**src/rtl/washer_pkg.sv**
```systemverilog
// Shared types, program durations and phase-time helpers for the wash-cycle sequencer.
package washer_pkg;

  typedef enum logic [3:0] {
    S_IDLE    = 4'd0,
    S_FILL_W  = 4'd1,
    S_WASH    = 4'd2,
    S_DRAIN_W = 4'd3,
    S_FILL_R  = 4'd4,
    S_RINSE   = 4'd5,
    S_DRAIN_R = 4'd6,
    S_SPIN    = 4'd7,
    S_DONE    = 4'd8,
    S_PAUSE   = 4'd9
  } state_t;

  typedef enum logic [1:0] {
    MOTOR_OFF     = 2'd0,
    MOTOR_AGITATE = 2'd1,
    MOTOR_SPIN    = 2'd2
  } motor_t;

  typedef enum logic [1:0] {
    PROG_NONE  = 2'd0,
    PROG_BASIC = 2'd1,
    PROG_COLD  = 2'd2,
    PROG_SUPER = 2'd3
  } prog_t;

  localparam logic [7:0] BASIC_WASH = 8'd6;
  localparam logic [7:0] BASIC_RINSE = 8'd3;
  localparam logic [7:0] BASIC_SPIN = 8'd3;
  localparam logic [7:0] COLD_WASH = 8'd10;
  localparam logic [7:0] COLD_RINSE = 8'd5;
  localparam logic [7:0] COLD_SPIN = 8'd5;
  localparam logic [7:0] SUPER_WASH = 8'd15;
  localparam logic [7:0] SUPER_RINSE = 8'd8;
  localparam logic [7:0] SUPER_SPIN = 8'd10;

  typedef struct packed {
    logic       valve;
    logic       pump;
    logic [1:0] motor;
    logic       door_lock;
    logic       busy;
    logic       done;
    logic [7:0] time_left;
    logic [3:0] led;
  } out_t;

  function automatic logic is_running(state_t s);
    return (s >= S_FILL_W) && (s <= S_SPIN);
  endfunction

  function automatic logic is_timed(state_t s);
    return (s == S_WASH) || (s == S_RINSE) || (s == S_SPIN);
  endfunction

  function automatic logic [7:0] phase_secs(prog_t p, state_t s);
    logic [7:0] w, r, sp;
    case (p)
      PROG_BASIC: begin w = BASIC_WASH; r = BASIC_RINSE; sp = BASIC_SPIN; end
      PROG_COLD:  begin w = COLD_WASH;  r = COLD_RINSE;  sp = COLD_SPIN;  end
      PROG_SUPER: begin w = SUPER_WASH; r = SUPER_RINSE; sp = SUPER_SPIN; end
      default:    begin w = 8'd0;       r = 8'd0;        sp = 8'd0;       end
    endcase
    case (s)
      S_WASH:  return w;
      S_RINSE: return r;
      S_SPIN:  return sp;
      default: return 8'd0;
    endcase
  endfunction

  // Full durations of the timed phases that still lie ahead of state s.
  function automatic logic [7:0] rest_after(prog_t p, state_t s);
    logic [7:0] w, r, sp;
    w  = phase_secs(p, S_WASH);
    r  = phase_secs(p, S_RINSE);
    sp = phase_secs(p, S_SPIN);
    case (s)
      S_FILL_W:                      return w + r + sp;
      S_WASH, S_DRAIN_W, S_FILL_R:   return r + sp;
      S_RINSE, S_DRAIN_R:            return sp;
      default:                       return 8'd0;
    endcase
  endfunction

endpackage

```
**src/rtl/wash_cycle_ctrl_if.sv**
```systemverilog
// Washer I/O bundle: program selects, door and level sensors in; actuators and display out.
interface wash_cycle_ctrl_if;
  logic       give_BB;
  logic       give_CB;
  logic       give_SB;
  logic       door_closed;
  logic       level_full;
  logic       level_empty;
  logic       valve;
  logic       pump;
  logic [1:0] motor;
  logic       door_lock;
  logic       busy;
  logic       done;
  logic [7:0] time_left;
  logic [3:0] led;

  modport master (
    output give_BB, give_CB, give_SB, door_closed, level_full, level_empty,
    input  valve, pump, motor, door_lock, busy, done, time_left, led
  );

  modport slave (
    input  give_BB, give_CB, give_SB, door_closed, level_full, level_empty,
    output valve, pump, motor, door_lock, busy, done, time_left, led
  );
endinterface

```
**src/rtl/wash_cycle_ctrl_tick_prescaler.sv**
```systemverilog
// One-second tick generator: pulses tick every TICK_DIV enabled cycles; clr restarts the count.
module tick_prescaler #(
  parameter int TICK_DIV = 50_000_000
) (
  input  logic clk,
  input  logic rst_n,
  input  logic clr,
  input  logic en,
  output logic tick
);
  localparam int CW = (TICK_DIV > 1) ? $clog2(TICK_DIV) : 1;
  localparam logic [CW-1:0] LAST = CW'(TICK_DIV - 1);

  logic [CW-1:0] r_cnt;

  // Not gated by clr: clr is derived from the FSM's next state, which depends on tick.
  assign tick = en && (r_cnt == LAST);

  always_ff @(posedge clk or negedge rst_n) begin
    if (!rst_n) begin
      r_cnt <= '0;
    end else if (clr) begin
      r_cnt <= '0;
    end else if (en) begin
      r_cnt <= (r_cnt == LAST) ? '0 : r_cnt + CW'(1);
    end
  end
endmodule

```
**src/rtl/wash_cycle_ctrl.sv**
```systemverilog
// Wash-cycle sequencer: program latch, phase FSM with door-pause, phase timer and Moore output decode.
module wash_cycle_ctrl
  import washer_pkg::*;
#(
  parameter int TICK_DIV = 50_000_000
) (
  input  logic              clk,
  input  logic              reset,
  wash_cycle_ctrl_if.slave  bus
);

  state_t     r_state, r_saved, w_nxt_state, w_nxt_saved;
  prog_t      r_prog, w_nxt_prog;
  logic [7:0] r_timer, w_nxt_timer;
  logic [2:0] r_sel_d, w_sel, w_rise;
  logic       w_tick, w_clr, w_en;
  out_t       r_out;

  assign w_sel  = {bus.give_SB, bus.give_CB, bus.give_BB};
  assign w_rise = w_sel & ~r_sel_d;
  assign w_clr  = (w_nxt_state != r_state);
  assign w_en   = is_timed(r_state);

  tick_prescaler #(.TICK_DIV(TICK_DIV)) u_tick (
    .clk   (clk),
    .rst_n (reset),
    .clr   (w_clr),
    .en    (w_en),
    .tick  (w_tick)
  );

  function automatic out_t decode(state_t s, state_t sv, logic [7:0] t, prog_t p);
    out_t   o;
    state_t ph;
    o     = '0;
    o.led = s;
    ph    = (s == S_PAUSE) ? sv : s;
    if (is_running(ph)) o.time_left = (is_timed(ph) ? t : 8'd0) + rest_after(p, ph);
    case (s)
      S_FILL_W, S_FILL_R:   o.valve = 1'b1;
      S_WASH, S_RINSE:      o.motor = MOTOR_AGITATE;
      S_DRAIN_W, S_DRAIN_R: o.pump = 1'b1;
      S_SPIN:               begin o.motor = MOTOR_SPIN; o.pump = 1'b1; end
      S_DONE:               o.done = 1'b1;
      default:              o.done = 1'b0;
    endcase
    o.door_lock = is_running(s);
    o.busy      = is_running(s) || (s == S_PAUSE);
    return o;
  endfunction

  always_comb begin
    w_nxt_state = r_state;
    w_nxt_saved = r_saved;
    w_nxt_prog  = r_prog;
    w_nxt_timer = r_timer;
    case (r_state)
      S_IDLE: begin
        if (bus.door_closed && (|w_rise)) begin
          w_nxt_state = S_FILL_W;
          w_nxt_prog  = w_rise[2] ? PROG_SUPER : (w_rise[1] ? PROG_COLD : PROG_BASIC);
        end
      end
      S_DONE: begin
        if (!bus.door_closed) begin
          w_nxt_state = S_IDLE;
          w_nxt_prog  = PROG_NONE;
        end
      end
      S_PAUSE: begin
        if (bus.door_closed) w_nxt_state = r_saved;
      end
      S_FILL_W, S_WASH, S_DRAIN_W, S_FILL_R, S_RINSE, S_DRAIN_R, S_SPIN: begin
        // An open door outranks every sensor and tick event, including a phase-ending tick.
        if (!bus.door_closed) begin
          w_nxt_state = S_PAUSE;
          w_nxt_saved = r_state;
        end else begin
          case (r_state)
            S_FILL_W: if (bus.level_full) begin
              w_nxt_state = S_WASH;
              w_nxt_timer = phase_secs(r_prog, S_WASH);
            end
            S_DRAIN_W: if (bus.level_empty) w_nxt_state = S_FILL_R;
            S_FILL_R: if (bus.level_full) begin
              w_nxt_state = S_RINSE;
              w_nxt_timer = phase_secs(r_prog, S_RINSE);
            end
            S_DRAIN_R: if (bus.level_empty) begin
              w_nxt_state = S_SPIN;
              w_nxt_timer = phase_secs(r_prog, S_SPIN);
            end
            default: if (w_tick) begin
              if (r_timer <= 8'd1) begin
                w_nxt_timer = 8'd0;
                w_nxt_state = (r_state == S_WASH)  ? S_DRAIN_W :
                              (r_state == S_RINSE) ? S_DRAIN_R : S_DONE;
              end else begin
                w_nxt_timer = r_timer - 8'd1;
              end
            end
          endcase
        end
      end
      default: w_nxt_state = S_IDLE;
    endcase
  end

  // Outputs are registered from the decode of the next state so they track r_state exactly.
  always_ff @(posedge clk or negedge reset) begin
    if (!reset) begin
      r_state <= S_IDLE;
      r_saved <= S_IDLE;
      r_prog  <= PROG_NONE;
      r_timer <= 8'd0;
      r_sel_d <= 3'b000;
      r_out   <= '0;
    end else begin
      r_state <= w_nxt_state;
      r_saved <= w_nxt_saved;
      r_prog  <= w_nxt_prog;
      r_timer <= w_nxt_timer;
      r_sel_d <= w_sel;
      r_out   <= decode(w_nxt_state, w_nxt_saved, w_nxt_timer, w_nxt_prog);
    end
  end

  assign bus.valve     = r_out.valve;
  assign bus.pump      = r_out.pump;
  assign bus.motor     = r_out.motor;
  assign bus.door_lock = r_out.door_lock;
  assign bus.busy      = r_out.busy;
  assign bus.done      = r_out.done;
  assign bus.time_left = r_out.time_left;
  assign bus.led       = r_out.led;

endmodule
```
**src/flat_wrapper.sv**
```systemverilog
// flat-port wrapper written by rule: the top's interface ports become plain ports
module wash_cycle_ctrl_flat import washer_pkg::*;
#(
  parameter int TICK_DIV = 50_000_000
)
  (clk, reset, bus_give_BB, bus_give_CB, bus_give_SB, bus_door_closed, bus_level_full, bus_level_empty, bus_valve, bus_pump, bus_motor, bus_door_lock, bus_busy, bus_done, bus_time_left, bus_led);
  wash_cycle_ctrl_if bus_i ();
  input  logic clk;
  input  logic reset;
  input wire logic [$bits(bus_i.give_BB)-1:0] bus_give_BB;
  input wire logic [$bits(bus_i.give_CB)-1:0] bus_give_CB;
  input wire logic [$bits(bus_i.give_SB)-1:0] bus_give_SB;
  input wire logic [$bits(bus_i.door_closed)-1:0] bus_door_closed;
  input wire logic [$bits(bus_i.level_full)-1:0] bus_level_full;
  input wire logic [$bits(bus_i.level_empty)-1:0] bus_level_empty;
  output wire logic [$bits(bus_i.valve)-1:0] bus_valve;
  output wire logic [$bits(bus_i.pump)-1:0] bus_pump;
  output wire logic [$bits(bus_i.motor)-1:0] bus_motor;
  output wire logic [$bits(bus_i.door_lock)-1:0] bus_door_lock;
  output wire logic [$bits(bus_i.busy)-1:0] bus_busy;
  output wire logic [$bits(bus_i.done)-1:0] bus_done;
  output wire logic [$bits(bus_i.time_left)-1:0] bus_time_left;
  output wire logic [$bits(bus_i.led)-1:0] bus_led;
  assign bus_i.give_BB = bus_give_BB;
  assign bus_i.give_CB = bus_give_CB;
  assign bus_i.give_SB = bus_give_SB;
  assign bus_i.door_closed = bus_door_closed;
  assign bus_i.level_full = bus_level_full;
  assign bus_i.level_empty = bus_level_empty;
  assign bus_valve = bus_i.valve;
  assign bus_pump = bus_i.pump;
  assign bus_motor = bus_i.motor;
  assign bus_door_lock = bus_i.door_lock;
  assign bus_busy = bus_i.busy;
  assign bus_done = bus_i.done;
  assign bus_time_left = bus_i.time_left;
  assign bus_led = bus_i.led;
  wash_cycle_ctrl #(.TICK_DIV(TICK_DIV)) u_core (.clk(clk), .reset(reset), .bus(bus_i));
endmodule
```
**config.mk**
```make
export PLATFORM = ihp-sg13g2
export DESIGN_NAME = wash_cycle_ctrl_flat
export DESIGN_NICKNAME = d
export VERILOG_FILES = /design/src/rtl/washer_pkg.sv /design/src/rtl/wash_cycle_ctrl_if.sv /design/src/rtl/wash_cycle_ctrl_tick_prescaler.sv /design/src/rtl/wash_cycle_ctrl.sv /design/src/flat_wrapper.sv
export SDC_FILE = /design/constraint.sdc
export NUM_CORES = 1
export LEC_CHECK = 0
export BUFFER_PORTS_ARGS = -buffer_cell sg13g2_buf_2
export CAP_MARGIN = 0
export CORE_UTILIZATION = 40
export DETAILED_ROUTE_END_ITERATION = 12
export PLACE_DENSITY = 0.54
export SLEW_MARGIN = 15
export SYNTH_ARGS = -nofsm -noshare
export SYNTH_HDL_FRONTEND = slang
export SYNTH_SLANG_ARGS = --single-unit
```
**constraint.sdc**
```tcl
create_clock -name clk -period 7.41 [get_ports clk]
set_input_delay 0.741 -clock clk [delete_from_list [all_inputs] [get_ports clk]]
set_output_delay 0.741 -clock clk [all_outputs]
set_load 0.1 [all_outputs]
```
==> flow_metrics.tcl, run 1 <==
set metrics [dict create \
    syn_avg_cell_area_um2 14.4 \
    required_ns 7.63 \
    synthSimpleGateAreaFrac 0.321 \
    clk_pin_slew_ns 0.03 \
    use_metal2 0.175 \
    syn_to_final_growth_pct 6.35 \
    cts_resized 0 \
    dieWidth_um 173 \
    final_nets 580 \
    crit_chain "buf_2 -> buf_1 -> buf_1 -> nand2b_1 -> nor2_1 -> a221oi_1 -> and2_1 -> and3_1 -> inv_4 -> buf_1 -> nor3_1 -> nor2_1 -> a221oi_1 -> nor2_2 -> a21o_1 -> a22oi_1 -> nand4_1 -> xnor2_1 -> and2_1" \
    cts-root-buf "buf_4" \
    synthesis.area_um2 7630 \
    cellLeakagePower_uw 0.690 \
    antenna_cells 0 \
    period_share 0.430 \
    cp_slowest_cell "a221oi_1" \
    max_slew_margin 0.822 \
    hold_viol 0 \
    setup_ws_ns 4.22 \
    antenna_found_initial 0 \
    cap_viol_max_count 0 \
    coreArea_um2 18700 \
    grt_first_pass_wirelength_um 23900 \
    finClkSkew_ns 0.0116 \
    fin_area_um2 8110 \
    critPathCapture "u_core.bus.time_left[7]" \
    use_metal3 0.102 \
    synth_compound_area_frac 0.145 \
    r2r_end "u_core.bus.time_left[7]" \
    io_buffers 26 \
    drive_gt1_frac 0.0944 \
    power_density_nw_per_um2 165 \
    drc 0 \
    viasPerCell 6.68 \
    n_fill_cell 1206 \
    clock_latency_ns 0.34 \
    drv_fanout 1 \
    synth_area_leaders "dfrbpq_1 40%, nor2_1 6.1%, o21ai_1 5.5%" \
    timing.rr.start "u_core.r_state[0]" \
    num_rows 36 \
    clock_path_buffers 2 \
    first_iter_violations 230 \
    ys_warn_count 1 \
    timing.final.crit_period_ns 3.19 \
    yosys.area.top_type_share 0.398 \
    startpoint_type "input port" \
    yosys-top-cells-count "64 x nor2_1, 62 x dfrbpq_1, 50 x nand2_1, 46 x o21ai_1, 29 x and2_1" \
    place_area_um2 7710 \
    busiest_layer "Metal2" \
    die_area_um2 30000 \
    grt.metal4_usage 0.00345 \
    cts_sinks 62 \
    outcome "complete, but fails checks" \
    track_usage 0.0680 \
    final_max_slew_viol_count 0 \
    synth_top_area_cell "dfrbpq_1" \
    dp_hpwl_um 11300 \
    vias 3823 \
    rrSetupSlack_ns 4.25 \
    synthXorXnorAreaFrac 0.0552 \
    setup_viol 0 \
    failed_checks "max-fanout violations" \
    ys.flop_type "dfrbpq_1" \
    dr.pass1.iters 4 \
    crit_top_cell "buf_1" \
    setup-tns-final_ns 0 \
    worstSetupEndpointType "flop" \
    worst-setup-path-type "input port to flop" \
    hold_path.class "flop to flop" \
    cts_made_buffers 17 \
    r2r_cells 17 \
    postCtsSetupBuffers 0 \
    grt_overflow 0 \
    gp_congestion 0.493 \
    synth_cells 531 \
    grt_pass1_vias 3885 \
    ys_types 35 \
    start_util 0.407 \
    ios 27 \
    ctsHtreeMaxLevel 4 \
    die_h_um 173 \
    synth_comb_area_leader "simple AND/OR/NAND/NOR gates" \
    dp_slack_ns 3.94 \
    fmaxAchievable_mhz 313 \
    rsz0062_at_grt "false" \
    taps 0 \
    cts-hold-fix-buffers 0 \
    routedWlPerCell_um 25.4 \
    synth_seq_cells 62 \
    cts_tree "built" \
    ir_drop_v 0.00127 \
    wirelength_um 14600 \
    synthMuxAreaShare 0.0143 \
    grt_max_degree 17 \
    yosysMostFrequentCell "nor2_1" \
    critPathMaxStageDelay_ns 0.32 \
    syn-num-nets 539 \
    crit_arrival_ns 3.41 \
    cp_max_fo 8 \
    worstSetupStartpoint "bus_door_closed" \
    tightest_slew_ns 0.446 \
    yosysSeqAreaShare 0.398 \
    ant_nets 0 \
]
registers in the layout, indices dropped and copies added, names as in the netlist:
register              flops
u_core.bus.motor          2
u_core.r_sel_d            3
u_core.bus.time_left      8
u_core.bus.done           1
u_core.u_tick.r_cnt      26
u_core.bus.pump           1
u_core.bus.valve          1
u_core.r_saved            4
u_core.r_state            4
u_core.bus.door_lock      1
u_core.r_prog             2
u_core.bus.busy           1
u_core.r_timer            8
layout make-up:
cell class	instances	area (um^2)	area share
clock buffers	17	392	0.0483
clock inverters	2	10.9	0.00134
inverters	18	107	0.0132
multi-input cells	413	4080	0.503
flip-flops and latches	62	3040	0.374
repair buffers	60	483	0.0595
kinds of logic after synthesis:
kind of cell | count (synthesis)
multiplexers | 6
XOR/XNOR | 29
flip-flops | 62
AO/OA/AOI/OAI | 108
buffers and inverters | 56
AND/OR/NAND/NOR | 270
critical path, delay by kind of cell:
| family | cells | cell delay (ns) |
|---|---|---|
| simple gates | 9 | 1.22 |
| compound gates | 4 | 0.75 |
| xor+xnor | 1 | 0.13 |
| buf+inv | 5 | 0.54 |
stage by stage:
step / utilization / hold WS, ns / instances / total power [uW]
after floorplan: - / 0.282 / 531 / 981
after CTS: 0.433 / 0.313 / 572 / 1350
after global placement: 0.411 / 0.308 / 553 / 1080
after detailed placement: 0.411 / 0.304 / 553 / 1080
after global routing: 0.433 / 0.329 / 572 / 1420
final: 0.433 / 0.304 / 572 / 1340
worst min-delay path by stage:
stage	from	to	depth (start not counted)	slack, ns
2_1_floorplan	u_core.r_timer[7]	u_core.r_timer[7]	1	0.28
3_3_place_gp	u_core.r_timer[7]	u_core.r_timer[7]	1	0.31
6_report	u_core.r_timer[7]	u_core.r_timer[7]	1	0.30
3_5_place_dp	u_core.r_timer[7]	u_core.r_timer[7]	1	0.30
5_1_grt	u_core.r_timer[7]	u_core.r_timer[7]	1	0.33
4_1_cts	u_core.r_timer[7]	u_core.r_timer[7]	1	0.31
power breakdown:
| group | total (uW) | switching [uW] | internal (uW) |
|---|---|---|---|
| sequential | 546 | 24.8 | 522 |
| combinational | 528 | 371 | 157 |
| clock | 263 | 99.3 | 163 |
metal layers:
layer / wire (um) / up-vias / part of all wire
Metal1: - / 1973 / -
Metal2: 7690 / 1765 / 0.53
Metal3: 6310 / 85 / 0.43
Metal4: 553 / 0 / 0.038
Metal5: 0 / - / 0
placed cells by master (no fill, tap or decap), types with 6 or more instances in the layout:
master,Yosys,routed
a21o_1,8,8
a21oi_1,26,26
a221oi_1,12,12
a22oi_1,15,15
and2_1,29,29
and3_1,8,8
and4_1,8,8
buf_1,19,34
buf_2,9,26
buf_8,4,16
dfrbpq_1,62,62
inv_1,15,17
mux2_1,6,6
nand2_1,50,50
nand2b_1,13,13
nand3_1,15,15
nand4_1,19,19
nor2_1,64,64
nor2b_1,13,13
nor3_1,19,19
nor4_1,8,8
o21ai_1,46,46
or2_1,9,9
xnor2_1,19,19
xor2_1,10,10
Note: power is estimated with default switching activity, not from simulation.
==> inputs of run 2 (changes only) <==
--- a/config.mk
+++ b/config.mk
@@ -9,7 +9,7 @@
 export CAP_MARGIN = 0
 export CORE_UTILIZATION = 40
 export DETAILED_ROUTE_END_ITERATION = 12
-export PLACE_DENSITY = 0.54
+export PLACE_DENSITY = 0.56
 export SLEW_MARGIN = 15
 export SYNTH_ARGS = -nofsm -noshare
 export SYNTH_HDL_FRONTEND = slang
==> constraint.sdc (replaced) <==
create_clock -name clk -period 2.69 [get_ports clk]
set_input_delay 0.269 -clock clk [delete_from_list [all_inputs] [get_ports clk]]
set_output_delay 0.269 -clock clk [all_outputs]
set_load 0.1 [all_outputs]
==> run 2 against run 1 <==
Compared with the run above: the flow still finishes with violations (max-fanout violations); critical endpoint unchanged; global-route usage increased by 0.34 points; critical path depth decreased by 2; sequential share of layout area decreased by 2.8 points; highest routed layer unchanged.
==> flow_metrics.tcl, run 2 (synthesis gave the netlist of run 1 again) <==
set metrics [dict create \
    dp_hpwl_um 12000 \
    period_share 0.958 \
    fmaxAchievable_mhz 388 \
    routedWlPerCell_um 24.0 \
    clk_pin_slew_ns 0.03 \
    cts_sinks 62 \
    tightest_slew_ns 0.463 \
    timing.final.crit_period_ns 2.58 \
    required_ns 2.91 \
    first_iter_violations 197 \
    cts_tree "built" \
    n_fill_cell 1144 \
    timing.hold.ws_ns 0.136 \
    largest_reg_flops 26 \
    wl_metal4_um 604 \
    viasPerCell 6.35 \
    clock_path_buffers 2 \
    crit_arrival_ns 2.80 \
    grt_overflow 0 \
    clock_latency_ns 0.34 \
    cp_max_fo 4 \
    cap_viol_max_count 0 \
    rsz0062_at_grt "true" \
    gp_congestion 0.484 \
    ios 27 \
    finalNonFillerCells 650 \
    finClkSkew_ns 0.00475 \
    dp_slack_ns -0.0393 \
    power_density_nw_per_um2 446 \
    dr.pass1.iters 4 \
    hold_path.class "input port to async pin" \
    cts-root-buf "buf_4" \
    fin_util 0.472 \
    dieWidth_um 173 \
    syn_to_final_growth_pct 16.1 \
    switching_power_uw 1450 \
    num_rows 36 \
    ir_drop_v 0.00523 \
    internal-power_uw 2500 \
    ant_nets 0 \
    wl_metal3_um 6320 \
    p_clk_frac 0.200 \
    cts_made_buffers 17 \
    grt_max_degree 17 \
    wl_metal2_um 8690 \
    antenna_found_initial 0 \
    layout_commonest_cell "buf_1" \
    worstSetupStartpoint "u_core.u_tick.r_cnt[19]" \
    drc 0 \
    coreArea_um2 18700 \
    regMostFlops "u_core.u_tick.r_cnt" \
    startpoint_type "flop" \
    final_nets 645 \
    grt_pass1_vias 3978 \
    seq_power_share 0.382 \
    wirelength_um 15600 \
    cellLeakagePower_uw 0.657 \
    worstSetupEndpointType "flop" \
    comb_power_share 0.418 \
    final_max_slew_viol_count 0 \
    drv_fanout 1 \
    die_area_um2 30000 \
    failed_checks "max-fanout violations" \
    swShare 0.366 \
    io_buffers 26 \
    setup_ws_ns 0.113 \
    setup_viol 0 \
    max_slew_margin 0.815 \
    timing.rr.start "u_core.u_tick.r_cnt[19]" \
    hold_viol 0 \
    final_cell_mix "93 x buf_1, 64 x nor2_1, 48 x nand2_1, 46 x o21ai_1, 46 x dfrbpq_1" \
    ctsHtreeMaxLevel 4 \
    dp_cells 588 \
    start_util 0.407 \
    grt_first_pass_wirelength_um 24900 \
    drive_gt1_frac 0.154 \
    track_usage 0.0714 \
    worst-setup-path-type "flop to flop" \
    die_h_um 173 \
    vias 4125 \
    antenna_cells 0 \
    outcome "complete, but fails checks" \
    taps 0 \
]
==> run 2: critical path, cell delays in order, from the launching register on <==
cell      delay, ns
dfrbpq_2       0.20
nand4_1        0.13
nor4_2         0.20
and4_2         0.26
nand4_1        0.13
and3_2         0.16
buf_8          0.09
o21ai_1        0.10
buf_1          0.09
buf_1          0.08
nand3_1        0.12
a21oi_1        0.17
nor2_2         0.10
a21o_1         0.13
a22oi_1        0.12
nand4_1        0.18
xnor2_1        0.10
and2_1         0.10
==> run 2: layout make-up <==
| cell class | count | area [um^2] | share of cell area |
|---|---|---|---|
| Multi-Input combinational cell | 413 | 4140 | 0.467 |
| Clock buffer | 30 | 486 | 0.0549 |
| Inverter | 18 | 112 | 0.0127 |
| Sequential cell | 62 | 3070 | 0.346 |
| Timing Repair Buffer | 125 | 1040 | 0.118 |
| Clock inverter | 2 | 10.9 | 0.00123 |
==> run 2: power by group through the flow <==
stage | Clock (uW) | Combinational [uW] | Sequential (uW)
3_3_place_gp | 0 | 1520 | 1520
4_1_cts | 811 | 1540 | 1510
6_report | 788 | 1650 | 1510
3_5_place_dp | 0 | 1530 | 1520
2_1_floorplan | 0 | 968 | 1740
5_1_grt | 856 | 1800 | 1520
==> run 2: through the flow <==
| step | area, um^2 | setup TNS [ns] | total power, uW |
|---|---|---|---|
| global route | 8850 | -0.230 | 4180 |
| detailed placement | 7980 | -0.0393 | 3050 |
| global placement | 7980 | 0 | 3040 |
| finish | 8850 | 0 | 3950 |
| floorplan | 7630 | 0 | 2700 |
| CTS | 8520 | 0 | 3860 |
==> run 2: final timing paths <==
path	endpoint	slack [ns]	cells after the start
max in group asynchronous	u_core.u_tick.r_cnt[21]	1.80	4
max reg2reg	u_core.bus.time_left[7]	0.11	17
min reg2reg	u_core.u_tick.r_cnt[13]	0.32	2
min in group clk	u_core.u_tick.r_cnt[13]	0.32	2
min	u_core.bus.time_left[3]	0.14	1
max	u_core.bus.time_left[7]	0.11	17
==> run 2: timing repair <==
item,4_1_cts,5_1_grt
hold buffers,0,3
pin swaps,3,30
setup buffers,4,23
endpoints found under the setup margin,2,5
endpoints found under the hold margin,0,3
gates resized for setup,2,37
==> run 2: metal layers <==
| metal | global-route usage | share of wire | up-vias |
|---|---|---|---|
| Metal5 | 0 | 0 | - |
| Metal4 | 0.000899 | 0.039 | 0 |
| Metal3 | 0.105 | 0.40 | 107 |
| Metal2 | 0.190 | 0.56 | 1900 |
| Metal1 | - | - | 2118 |
==> inputs of run 3 (changes only) <==
--- a/config.mk
+++ b/config.mk
@@ -7,9 +7,9 @@
 export LEC_CHECK = 0
 export BUFFER_PORTS_ARGS = -buffer_cell sg13g2_buf_2
 export CAP_MARGIN = 0
-export CORE_UTILIZATION = 40
+export CORE_UTILIZATION = 50
 export DETAILED_ROUTE_END_ITERATION = 12
-export PLACE_DENSITY = 0.56
+export PLACE_DENSITY = 0.69
 export SLEW_MARGIN = 15
 export SYNTH_ARGS = -nofsm -noshare
 export SYNTH_HDL_FRONTEND = slang
==> run 3 against run 2 <==
Compared with the run above: the run still ends with max-fanout violations unresolved; register-to-register slack got worse by 0.03 ns; clock power increased by 0.6%; routed wire length decreased by 2.8%; critical path type unchanged; core utilization increased by 12 points; flip-flop and latch count unchanged; sequential power about the same; combinational power about the same; sequential share of layout area increased by 0.20 points; largest cell class unchanged.
==> flow_metrics.tcl, run 3 (synthesis gave the netlist of run 1 again) <==
set metrics [dict create \
    antenna_cells 0 \
    die_h_um 159 \
    taps 0 \
    grt_pass1_vias 3832 \
    power_density_nw_per_um2 446 \
    dp_hpwl_um 11100 \
    wl_metal2_um 7920 \
    vias 4227 \
    worstSetupStartpoint "u_core.u_tick.r_cnt[16]" \
    max_slew_margin 0.844 \
    drc 0 \
    drive_gt1_frac 0.160 \
    crit_top_cell "nand4_1" \
    ios 27 \
    num_rows 32 \
    tightest_slew_ns 0.391 \
    r2r_cells 17 \
    fin_total_pwr_uw 3930 \
    grt_max_degree 17 \
    fin_util 0.593 \
    viasPerCell 6.57 \
    routedWlPerCell_um 23.6 \
    largest_reg_flops 26 \
    finalNonFillerCells 643 \
    gp_congestion 0.525 \
    io_buffers 26 \
    r2r_end "u_core.bus.time_left[7]" \
    crit_arrival_ns 2.83 \
    timing.final.crit_period_ns 2.61 \
    clock_latency_ns 0.33 \
    cp_slowest_cell "or3_1" \
    finClkSkew_ns 0.00368 \
    ir_drop_v 0.00615 \
    switching_power_uw 1440 \
    period_share 0.970 \
    failed_checks "max-fanout violations" \
    cts_tree "built" \
    clock_path_buffers 2 \
    cellLeakagePower_uw 0.426 \
    wirelength_um 15200 \
    fin_area_um2 8810 \
    required_ns 2.91 \
    clk_pin_slew_ns 0.03 \
    wl_metal4_um 1110 \
    first_iter_violations 324 \
    outcome "complete, but fails checks" \
    track_usage 0.0787 \
    cts_sinks 62 \
    start_util 0.513 \
    syn_to_final_growth_pct 15.5 \
    ctsHtreeMaxLevel 4 \
    comb_power_share 0.413 \
    die_area_um2 25100 \
    p_clk_frac 0.202 \
    hold_viol 0 \
    worstSetupEndpointType "flop" \
    worst-setup-path-type "flop to flop" \
    dr.pass1.iters 5 \
    wl_metal3_um 6110 \
    antenna_found_initial 0 \
    final_nets 638 \
    cp_max_fo 4 \
    hold_path.class "input port to async pin" \
    swShare 0.367 \
    final_max_slew_viol_count 0 \
    critPathMaxStageDelay_ns 0.23 \
    final_cell_mix "87 x buf_1, 63 x nor2_1, 48 x nand2_1, 46 x o21ai_1, 45 x dfrbpq_1" \
    place_area_um2 7910 \
    cts_made_buffers 17 \
    coreArea_um2 14900 \
    internal-power_uw 2490 \
    grt_overflow 0 \
    seq_power_share 0.385 \
    cap_viol_max_count 0 \
    timing.rr.start "u_core.u_tick.r_cnt[16]" \
    dieWidth_um 159 \
    drv_fanout 1 \
    setup-tns-final_ns 0 \
    layout_commonest_cell "buf_1" \
    rsz0062_at_grt "true" \
    ant_nets 0 \
    rrSetupSlack_ns 0.08 \
    setup_viol 0 \
    critPathCapture "u_core.bus.time_left[7]" \
    cts-root-buf "buf_4" \
    crit_chain "nor4_2 -> nand4_1 -> or3_1 -> nor2_2 -> nor2b_2 -> inv_2 -> nand4_1 -> o21ai_1 -> a221oi_1 -> buf_2 -> o21ai_1 -> and2_1 -> a221oi_1 -> a22oi_1 -> nand4_1 -> xnor2_1 -> and2_1" \
    startpoint_type "flop" \
    regMostFlops "u_core.u_tick.r_cnt" \
    grt_first_pass_wirelength_um 23400 \
    fmaxAchievable_mhz 383 \
    dp_cells 575 \
]
-- run 3: timing repair --
item	CTS	global route
gates resized for setup	4	32
setup buffers	0	33
pin swaps	0	32
endpoints found under the hold margin	0	3
hold buffers	0	3
endpoints found under the setup margin	2	5
-- run 3: critical path: cells and delay by family, from the launching register on --
family,cells,cell delay (ns)
AND/OR/NAND/NOR,9,1.30
AO/OA/AOI/OAI,5,0.69
buffers and inverters,2,0.17
XOR/XNOR,1,0.13
flip-flops,1,0.20
-- run 3: through the flow --
step / worst slack [ns] / hold slack, ns
after detailed placement: -0.0176 / 0.320
after global placement: 0.0323 / 0.308
final: 0.0819 / 0.179
after CTS: 0.00779 / 0.00730
after global routing: -0.0758 / 0.150
after floorplan: 0.00325 / 0.282
-- run 3: worst min path at each step --
stage,start,to,slack [ns],cells after the start
finish,reset,u_core.bus.time_left[1],0.18,1
global route,reset,u_core.bus.time_left[1],0.15,1
CTS,bus_give_BB,u_core.r_sel_d[0],0.007,1
detailed placement,u_core.r_timer[7],u_core.r_timer[7],0.32,1
global placement,u_core.r_timer[7],u_core.r_timer[7],0.31,1
floorplan,u_core.r_timer[7],u_core.r_timer[7],0.28,1
-- run 3: final cells by class --
type                            instances  area (um^2)
Multi-Input combinational cell        413         4150
Clock buffer                           30          486
Inverter                               18          109
Clock inverter                          2         10.9
Timing Repair Buffer                  118          987
Sequential cell                        62         3070
Fill cell                             794         6050
-- run 3: power by group through the flow --
| stage | clock [uW] | sequential [uW] | combinational, uW |
|---|---|---|---|
| 2_1_floorplan | 0 | 1740 | 968 |
| 3_3_place_gp | 0 | 1520 | 1490 |
| 3_5_place_dp | 0 | 1520 | 1510 |
| 4_1_cts | 812 | 1510 | 1520 |
| 5_1_grt | 854 | 1520 | 1780 |
| 6_report | 793 | 1510 | 1620 |
-- run 3: per-layer routing --
layer / vias to the layer above / GRT usage / part of all wire
Metal1: 2109 / - / -
Metal2: 1909 / 0.210 / 0.52
Metal3: 207 / 0.114 / 0.40
Metal4: 2 / 0.00357 / 0.073
Metal5: - / 0 / 0.0018
